[config.mk]
export PLATFORM = ihp-sg13g2
export DESIGN_NAME = truth_table_sweeper
export DESIGN_NICKNAME = d
export VERILOG_FILES = /design/src/rtl/truth_table_sweeper.sv
export SDC_FILE = /design/constraint.sdc
export NUM_CORES = 1
export LEC_CHECK = 0
export ABC_AREA = 1
export BUFFER_PORTS_ARGS = -buffer_cell sg13g2_buf_4
export CAP_MARGIN = 20
export CORE_UTILIZATION = 50
export CTS_BUF_LIST = sg13g2_buf_16
export CTS_CLUSTER_DIAMETER = 150
export DETAILED_ROUTE_END_ITERATION = 8
export HOLD_SLACK_MARGIN = 0.12
export PLACE_DENSITY_LB_ADDON = 0.2
export SYNTH_ARGS = -nofsm -noshare
export SYNTH_HDL_FRONTEND = slang
export SYNTH_SLANG_ARGS = --single-unit
[constraint.sdc]
create_clock -name clk -period 2 [get_ports clk]
set_input_delay 0.3 -clock clk [delete_from_list [all_inputs] [get_ports clk]]
set_output_delay 0.3 -clock clk [all_outputs]
set_load 0.1 [all_outputs]
[src/rtl/truth_table_sweeper.sv]
// truth_table_sweeper: drives every input vector of a small combinational block, captures its truth table and grades it
// Ports: clk/rst (async, active-high); start requests a sweep from IDLE; drv is the vector driven to the block;
// s_in is the block's output; busy covers SETTLE/SAMPLE; done pulses once per sweep; table_out, pass and
// mismatch_count hold the last graded table until the next done.
module truth_table_sweeper #(
    parameter int N_IN = 3,
    parameter int SETTLE = 1,
    parameter logic [2**N_IN-1:0] EXPECTED = 8'b0111_0000
) (
    input  logic                 clk,
    input  logic                 rst,
    input  logic                 start,
    output logic [N_IN-1:0]      drv,
    input  logic                 s_in,
    output logic                 busy,
    output logic                 done,
    output logic [2**N_IN-1:0]   table_out,
    output logic                 pass,
    output logic [N_IN:0]        mismatch_count
);
    localparam int T = 2**N_IN;
    localparam int W = N_IN + 1;
    typedef enum logic [1:0] {S_IDLE, S_SETTLE, S_SAMPLE, S_DONE} state_t;
    state_t state;
    logic [3:0] cnt;
    logic [T-1:0] cap, cap_nxt, diff;
    logic [W-1:0] pop;
    // grading works on the table including the bit being sampled now, so results land with done
    always_comb begin
        cap_nxt = cap;
        cap_nxt[drv] = s_in;
        diff = cap_nxt ^ EXPECTED;
        pop = '0;
        for (int i = 0; i < T; i++) pop = pop + W'(diff[i]);
    end
    always_ff @(posedge clk or posedge rst) begin
        if (rst) begin
            state <= S_IDLE;
            cnt <= '0;
            cap <= '0;
            drv <= '0;
            busy <= 1'b0;
            done <= 1'b0;
            table_out <= '0;
            pass <= 1'b0;
            mismatch_count <= '0;
        end else begin
            done <= 1'b0;
            case (state)
                S_IDLE: if (start) begin
                    state <= S_SETTLE;
                    drv <= '0;
                    cnt <= '0;
                    cap <= '0;
                    busy <= 1'b1;
                end
                S_SETTLE: if (cnt == 4'(SETTLE)) state <= S_SAMPLE; else cnt <= cnt + 4'd1;
                S_SAMPLE: begin
                    cap <= cap_nxt;
                    if (drv == {N_IN{1'b1}}) begin
                        state <= S_DONE;
                        busy <= 1'b0;
                        done <= 1'b1;
                        table_out <= cap_nxt;
                        pass <= (cap_nxt == EXPECTED);
                        mismatch_count <= pop;
                    end else begin
                        drv <= drv + N_IN'(1);
                        cnt <= '0;
                        state <= S_SETTLE;
                    end
                end
                S_DONE: state <= S_IDLE;
                default: state <= S_IDLE;
            endcase
        end
    end
endmodule

Word level (Yosys, flattened, before mapping)
Cells that the tools add are included.
- bits in registers: 32
- output and inout port bits: 18
- input bits: 4
- reductions and logical operators: 10
- eq/ne operators: 11
- bitwise operators: 1
- $lt $le $gt $ge: 2
- $add $sub $neg: 9
- muxes and demuxes: 21
- operators with widths (kind ; number):
    adder 4 x 1 -> 4 bit ; 4
    case mux 8 bit (2 select lines) ; 1
    two-way mux 4 bit ; 3
    case mux 4 bit (3 select lines) ; 1
    != test 2 bit, second input constant ; 5
    bitwise mux 8 bit ; 1
    == test 8 x 7 -> 1 bit, second input constant ; 1
    two-way mux 8 bit ; 1
    case mux 2 bit (4 select lines) ; 1
    two-way mux 2 bit ; 3
    two-way mux 3 bit ; 2
    case mux 3 bit (2 select lines) ; 1
    AND reduction 2 bit ; 3
    AND reduction 3 bit ; 2
    two-way mux 1 bit ; 5
    adder 3 x 1 -> 4 bit ; 1
    adder 4 x 1 -> 4 bit, second input constant ; 1
    == test 2 bit, second input constant ; 2
    == test 4 x 1 -> 1 bit, second input constant ; 1
    less-than comparator 3 x 4 -> 1 bit, second input constant ; 1
    AND reduction 4 bit ; 1
    adder 2 x 1 -> 3 bit ; 1
    adder 3 x 1 -> 3 bit, second input constant ; 1
    demux 1 bit (select 3 bit) ; 1
    other kinds (10) ; 10

Depth between registers and ports, before layout
Gate-level depths: netlist of the first run.
- depth after elaboration: 12
- mapped depth: 18
- depth with buffers taken out: 18

Worst setup path before layout of the first run
OpenSTA, ideal clock, no wires.
- path type: register -> register
- from: reg drv[0]
- to: reg mismatch_count[2]
- path slack: 0.129 ns
- required time: 1.881 ns
- clock period less this slack: 1.871 ns
- data arrival time: 1.752 ns
- library setup time: 0.119 ns
- cell stages (with the launch flop): 19
- path through: dfrbpq_1 -> inv_1 -> nor2_2 -> nand3_1 -> nand2_2 -> nand2_2 -> nand3_1 -> nand2_1 -> nand2_1 -> nand3_1 -> and2_1 -> nand2_2 -> inv_2 -> nor2_1 -> xnor2_1 -> nand2b_1 -> nand2b_1 -> nand2_1 -> nand2_1
- word-level cells in the longest chain between the ends: 12
- ends and longest elaborated chain (element ; RTL line ; text):
    from (decl) ; 13 ; output logic [N_IN-1:0] drv,
    from (signal assigned) ; 68 ; drv <= drv + N_IN'(1);
    less-than comparator 3 x 4 -> 1 bit (not written as such) / >= comparator 3 x 1 -> 1 bit (equally long branches) ; 31 ; cap_nxt[drv] = s_in;
    logical AND 1 bit (not written as such) ; 31 ;
    two-way mux 1 bit (not written as such) ; 31 ;
    demux 1 bit (select 3 bit) ; 31 ;
    bitwise mux 8 bit ; 31 ;
    adder 1 x 1 -> 2 bit ; 34 ; for (int i = 0; i < T; i++) pop = pop + W'(diff[i]);
    adder 2 x 1 -> 3 bit ; 34 ;
    adder 3 x 1 -> 4 bit ; 34 ;
    adder 4 x 1 -> 4 bit (4 in series) ; 34 ;
    to (signal assigned) ; 66 ; mismatch_count <= pop;
    to (decl) ; 19 ; output logic [N_IN:0] mismatch_count
Several ways; a longest one is shown, not always the timed one.
A chain may end at the register's enable or synchronous reset.

Worst setup path in the final report of the first run
Ends and elaborated chain as after synthesis.

==> flow_summary_export.csv, run 1 <==
group,metric,value,unit
layout,seq_area,0.001573,mm²
placed_design,dp_hpwl,4.022,mm
drt,drtPass1Iterations,4,
clock_network,clk_path_buf_depth,2,
worst_setup_path,cp_common_cell,"nand3_1",
yosys,synth_nets,216,
worst_hold_path,min_path_type,"reg2reg",
worst_setup_path,r2r_end,"mismatch_count[2]$_DFFE_PP0P_",
power_and_ir_drop,p_sw_frac,0.3690,
clock_network,cts_tree,"done",
power_and_ir_drop,p_int,2.263,mW
worst_setup_path,worst-path-buf-inv,2,
power_and_ir_drop,power_density,922.1,mW/mm²
worst_setup_path,cp_top_family,"simple AND/OR/NAND/NOR gates",
sta,maxSlewHeadroom,0.9101,
sta,slew_viol_final,0,
layout,multi_input_area,0.001305,mm²
clock_network,cts_buffers,9,
drt,drt-total-wl,5.590,mm
layout,nets,262,
worst_setup_path,cp_max_fo,7,
sta,setup_tns,0,ns
drt,drtIter0Drc,129,
sta,finClkSkew,0.001609,ns
worst_setup_path,rrSetupSlack,0.23,ns
floorplanning,start_util,0.5219,
drt,wl_metal2,3.142,mm
power_and_ir_drop,leakage,150.2,nW
worst_setup_path,crit_path_cell_trace,"inv_1, nor2_2, nand3_1, nand2_2, nand2_2, nand3_1, buf_1, nand3_1, nand3_1, nand3_1, nand3_1, nand3_1, nand2b_1, nand2b_1, nand2_1, nand2_1",
sta,hold_violations,0,
worst_setup_path,start_kind,"flop",
drt,wl_per_cell,21.84,µm
worst_hold_path,min_delay_worst_endpoint,"table_out[2]$_DFFE_PP0P_",
power_and_ir_drop,pwr-share-clk,0.244,
clock_network,clk_pin_slew,0.02,ns
sta,drv_fanout,0,
floorplanning,rows,20,
power_and_ir_drop,pwr-share-seq,0.351,
run,max-cap-violations,0,
floorplanning,dieArea,0.01284,mm²
drt,drc_errors,0,
drt,dr_total_vias,1481,
worst_setup_path,rr_worst_depth,16,
layout,post-route-util,0.6617,
global_route,grt_pass1_vias,1560,
worst_setup_path,endpoint_kind,"flop",
global_route,grt_max_degree,9,
clock_network,cts_hold_buf,0,
global_route,antenna_found_initial,0,
worst_setup_path,r2r-start,"drv[0]$_DFFE_PP0P_",
worst_setup_path,crit_path_top_delay_cell,"dfrbpq_2",
yosys,ys_warn_count,1,
clock_network,clock_latency,0.16,ns
worst_setup_path,crit_arrival,1.81,ns
drt,wl_metal4,155,µm
sta,fin_crit_sh,0.8834,
floorplanning,fp.dieW,113.3,µm
yosys,syn_avg_cell_area,14.47,µm²
worst_hold_path,hold-path-cell-count,2,
layout,fill_cells,303,
global_route,grt_pass1_wl,9.266,mm
floorplanning,pin_count,22,
layout,diodes,0,
clock_network,htreeDepth,3,
worst_hold_path,min_from,"table_out[2]$_DFFE_PP0P_",
yosys,syn_inst,212,
placed_design,port_buffers,21,
sta,setup_violations,0,
yosys,yosysSeqAreaShare,0.5110,
floorplanning,nWellTaps,0,
yosys,synth_area,0.003068,mm²
worst_setup_path,slowest_delay,0.22,ns
drt,vias_per_cell,5.785,
status,outcome,"finished clean",
clock_network,clock-sinks,32,
drt,wl_metal3,2.279,mm
placed_design,place.gp.congestion,0.4502,
layout,drive_above_1_share,0.1953,
clock_network,root_buffer,"buf_16",
drt,routed.top_layer,"Metal5",
power_and_ir_drop,switchingPower,1.324,mW
power_and_ir_drop,total_power,3.587,mW
power_and_ir_drop,p_comb_frac,0.405,
yosys,synth_seq_cells,32,
drt,final_antenna_net_count,0,
layout,area_growth,26.79,%
sta,tightest_slew,0.2254,ns
worst_setup_path,criticalPathCategory,"reg2reg",
floorplanning,fp.coreArea,0.005879,mm²
sta,finalCriticalPeriod,1.767,ns
sta,max_freq,0.5660,GHz
worst_setup_path,required,2.04,ns
global_route,grt_overflow,0,
floorplanning,die_y,113.3,µm
yosys,synth_cell_types,23,
global_route,grt.total_usage,0.06726,
power_and_ir_drop,ir_drop,9235,µV
## cell usage after synthesis (all sizes together)
library cell	number	area, µm²
a21o	5	63.50
a21oi	10	107.0
a22oi	2	21.70
and2	1	9.072
buf	3	21.77
dfrbpq	32	1568
inv	30	174.2
nand2	46	359.3
nand2b	4	36.29
nand3	26	235.9
nand3b	2	25.40
nand4	1	10.89
nor2	18	137.9
nor2b	1	9.072
nor3	2	18.14
nor4	1	10.89
o21ai	27	244.9
xnor2	1	14.52
## tightest hold or removal path: stages (launching register included)
cell and delay [ns]:
dfrbpq_1 0.17, nand2_1 0.04, o21ai_1 0.04
## layout make-up
cell class              count  share of cell area
inverters                  30             0.04478
repair buffers             38              0.1105
flip-flops and latches     32              0.4044
multi-input cells         147              0.3354
clock buffers               9              0.1049
## registers in the layout, summed over array words and instances, names as in the netlist
name / cells
cap: 8
table_out: 8
cnt: 4
mismatch_count: 4
drv: 3
state: 2
busy: 1
done: 1
pass: 1
## cell families (layout without fill, tap and decap cells)
family / Yosys count / in the layout / synth area share
xor gates and xnor gates: 1 / 1 / 0.004731
buffers and inverters: 33 / 77 / 0.06387
DFF: 32 / 32 / 0.5110
and+or+nand+nor: 102 / 102 / 0.2779
AOI/OAI and AO/OA: 44 / 44 / 0.1425
## power by group through the flow
stage               Combinational, mW  Sequential, mW  Clock, mW
detailed placement               1.41            1.26          0
CTS                              1.43            1.26      0.883
finish                           1.45            1.26      0.875
floorplan                       0.671            1.67          0
global placement                 1.40            1.26          0
global route                     1.59            1.28      0.912
## through the flow
| step | hold WS, ns | cells | setup WS (ns) | area (µm²) |
|---|---|---|---|---|
| 5_1_grt | 0.3101 | 256 | -0.01669 | 3890 |
| 4_1_cts | 0.2905 | 252 | 0.1665 | 3856 |
| 3_3_place_gp | 0.2790 | 243 | 0.2888 | 3447 |
| 6_report | 0.2855 | 256 | 0.2332 | 3890 |
| 2_1_floorplan | 0.2675 | 212 | 0.1287 | 3068 |
| 3_5_place_dp | 0.2829 | 243 | 0.2272 | 3447 |
## metal layers
layer   vias up  GRT usage
Metal2      633     0.1779
Metal4        2   0.001893
Metal1      820          -
Metal3       26    0.09917
Metal5        -          0
## timing repair
action	in CTS	in global routing
setup endpoints to repair	0	3
setup buffers	0	4
resized for setup	0	3
hold endpoints to repair	0	0
## placed cells by master (no fill, tap or decap), types with 2 or more instances in the layout
cell       n
a22oi_1    2
o21ai_1   27
buf_1     16
a21o_1     5
dfrbpq_2   3
buf_16     9
inv_2      3
a21oi_1    7
a21oi_2    3
nor3_1     2
buf_4     21
nor2_2     2
nor2_1    16
nand2_1   39
dfrbpq_1  29
nand3b_1   2
nand2b_1   4
inv_1     26
nand2_2    7
nand3_1   26
## worst max path at each step
stage	startpoint	endpoint	slack (ns)	cells past startpoint
floorplan	drv[0]$_DFFE_PP0P_	mismatch_count[2]$_DFFE_PP0P_	0.13	18
global placement	drv[2]$_DFFE_PP0P_	mismatch_count[2]$_DFFE_PP0P_	0.29	17
detailed placement	drv[2]$_DFFE_PP0P_	mismatch_count[2]$_DFFE_PP0P_	0.23	17
CTS	drv[0]$_DFFE_PP0P_	mismatch_count[2]$_DFFE_PP0P_	0.17	15
global route	drv[2]$_DFFE_PP0P_	mismatch_count[2]$_DFFE_PP0P_	-0.02	17
finish	drv[0]$_DFFE_PP0P_	mismatch_count[2]$_DFFE_PP0P_	0.23	16
Note: power is estimated with default switching activity, not from simulation.
==> run 2, diff against run 1 <==
==> constraint.sdc (replaced) <==
create_clock -name clk -period 2 [get_ports clk]
set_input_delay 0.1 -clock clk [delete_from_list [all_inputs] [get_ports clk]]
set_output_delay 0.1 -clock clk [all_outputs]
set_load 0.1 [all_outputs]
==> run 2 against run 1 <==
Maximum frequency grew 1.8%. Critical path depth grew 1. Count of clock-buffer cells in the layout is the same. Register-to-register slack gained 0.03 ns. Final area shrank 0.93%. Die area is the same. Sequential power is essentially flat. Combinational power shrank 3%. Routed wire length shrank 11%. Clock skew is essentially flat. Utilization shrank 0.62 points.
==> flow_summary_export.csv, run 2 (same netlist as run 1, synthesis figures left out) <==
group,metric,value,unit
clock_network,clock-sinks,32,
placed_design,dp_hpwl,3.885,mm
floorplanning,fp.coreArea,0.005879,mm²
sta,finClkSkew,0.001244,ns
worst_setup_path,criticalPathCategory,"reg2reg",
power_and_ir_drop,pwr-share-clk,0.247,
global_route,grt_pass1_wl,8.402,mm
layout,nets,258,
power_and_ir_drop,leakage,157.0,nW
floorplanning,fp.dieW,113.3,µm
sta,maxSlewHeadroom,0.9027,
drt,wl_per_cell,19.79,µm
clock_network,htreeDepth,3,
sta,max_freq,0.5763,GHz
clock_network,clock_latency,0.16,ns
drt,drc_errors,0,
floorplanning,die_y,113.3,µm
power_and_ir_drop,switchingPower,1.283,mW
worst_setup_path,crit_arrival,1.78,ns
sta,hold_ws,0.1485,ns
sta,rsz0062_at_grt,"false",
run,max-cap-violations,0,
drt,vias_per_cell,5.790,
sta,fin_crit_sh,0.8676,
power_and_ir_drop,p_sw_frac,0.3635,
power_and_ir_drop,pwr-share-seq,0.354,
clock_network,clk_path_buf_depth,2,
worst_hold_path,min_path_type,"in2reg",
drt,final_antenna_net_count,0,
sta,slew_viol_final,0,
global_route,antenna_found_initial,0,
sta,hold_violations,0,
clock_network,cts_tree,"done",
clock_network,cts_resized,0,
layout,post-route-cell-area,0.003854,mm²
placed_design,place.gp.congestion,0.4523,
power_and_ir_drop,total_power,3.531,mW
placed_design,place_area,0.003446,mm²
global_route,grt.total_usage,0.05972,
floorplanning,dieArea,0.01284,mm²
placed_design,post-place-ws,0.2932,ns
layout,final_common_cell,"nand2_1",
clock_network,post-cts-setup-buffers,0,
placed_design,port_buffers,21,
layout,fill_cells,292,
clock_network,cts_hold_buf,0,
floorplanning,pin_count,22,
clock_network,root_buffer,"buf_16",
global_route,grt_overflow,0,
sta,drv_fanout,0,
clock_network,clk_pin_slew,0.02,ns
layout,top_regs,"cap (8), table_out (8)",
drt,drtIter0Drc,81,
floorplanning,rows,20,
power_and_ir_drop,p_int,2.247,mW
layout,diodes,0,
drt,drtPass1Iterations,4,
layout,area_growth,25.61,%
worst_setup_path,cp_max_fo,7,
drt,dr_total_vias,1459,
clock_network,cts_buffers,9,
global_route,grt_max_degree,9,
status,outcome,"finished clean",
power_and_ir_drop,ir_drop,7906,µV
layout,mostFrequentLayoutCells,"39 x nand2_1, 32 x dfrbpq_1, 27 x o21ai_1",
drt,wl_metal2,2.633,mm
drt,wl_metal4,111,µm
worst_setup_path,endpoint_kind,"flop",
worst_setup_path,start_kind,"flop",
sta,setup_tns,0,ns
drt,drt-total-wl,4.986,mm
worst_setup_path,required,2.04,ns
sta,tightest_slew,0.2440,ns
global_route,grt_pass1_vias,1471,
floorplanning,start_util,0.5219,
power_and_ir_drop,power_density,916.1,mW/mm²
sta,setup_violations,0,
layout,drive_above_1_share,0.1825,
floorplanning,nWellTaps,0,
sta,fin_ws,0.2648,ns
power_and_ir_drop,p_comb_frac,0.399,
sta,finalCriticalPeriod,1.735,ns
drt,wl_metal3,2.240,mm
run 2: power by group through the flow:
stage / clock, mW / combinational, mW / sequential (mW)
6_report: 0.873 / 1.41 / 1.25
5_1_grt: 0.905 / 1.54 / 1.27
4_1_cts: 0.882 / 1.41 / 1.25
3_5_place_dp: 0 / 1.40 / 1.26
3_3_place_gp: 0 / 1.40 / 1.26
2_1_floorplan: 0 / 0.671 / 1.67
run 2: metrics by stage:
stage                 util  std cells
floorplan                -        212
finish              0.6556        252
CTS                 0.6556        252
global placement    0.5861        243
detailed placement  0.5861        243
global route        0.6556        252
run 2: worst max-delay path, stage by stage (launching register included):
cell      delay [ns]
dfrbpq_1        0.26
inv_1           0.10
nor2_2          0.09
nand3_1         0.10
nand2_2         0.08
nand2_2         0.06
nand3_1         0.08
nand2_1         0.08
nand2_1         0.06
nand3_1         0.12
and2_1          0.12
nor2_1          0.09
nor2_1          0.07
xnor2_1         0.10
nand2b_1        0.09
nand2b_1        0.05
nand2_1         0.05
nand2_1         0.03
run 2: layout make-up:
cell class	count	area, µm²	area share
sequential	32	1568	0.4068
multi-input combinational	147	1305	0.3385
clock buffer	9	408.2	0.1059
timing repair buffer	34	399.2	0.1036
inverter	30	174.2	0.04520
run 2: final timing paths:
path | end | startpoint | cells after the start | slack (ns)
max | mismatch_count[2]$_DFFE_PP0P_ | drv[0]$_DFFE_PP0P_ | 17 | 0.26
min | table_out[7]$_DFFE_PP0P_ | s_in | 3 | 0.15
max reg2reg | mismatch_count[2]$_DFFE_PP0P_ | drv[0]$_DFFE_PP0P_ | 17 | 0.26
min reg2reg | table_out[5]$_DFFE_PP0P_ | table_out[5]$_DFFE_PP0P_ | 2 | 0.28
max in group asynchronous | cap[5]$_DFFE_PP0P_ | rst | 4 | 1.25
min in group asynchronous | done$_DFF_PP0_ | rst | 2 | 0.22
run 2: per-layer routing:
metal / global-route usage / up-vias / share of wire
Metal1: - / 801 / -
Metal2: 0.1503 / 634 / 0.53
Metal3: 0.09516 / 24 / 0.45
Metal4: 0 / 0 / 0.022
Metal5: 0 / - / 0
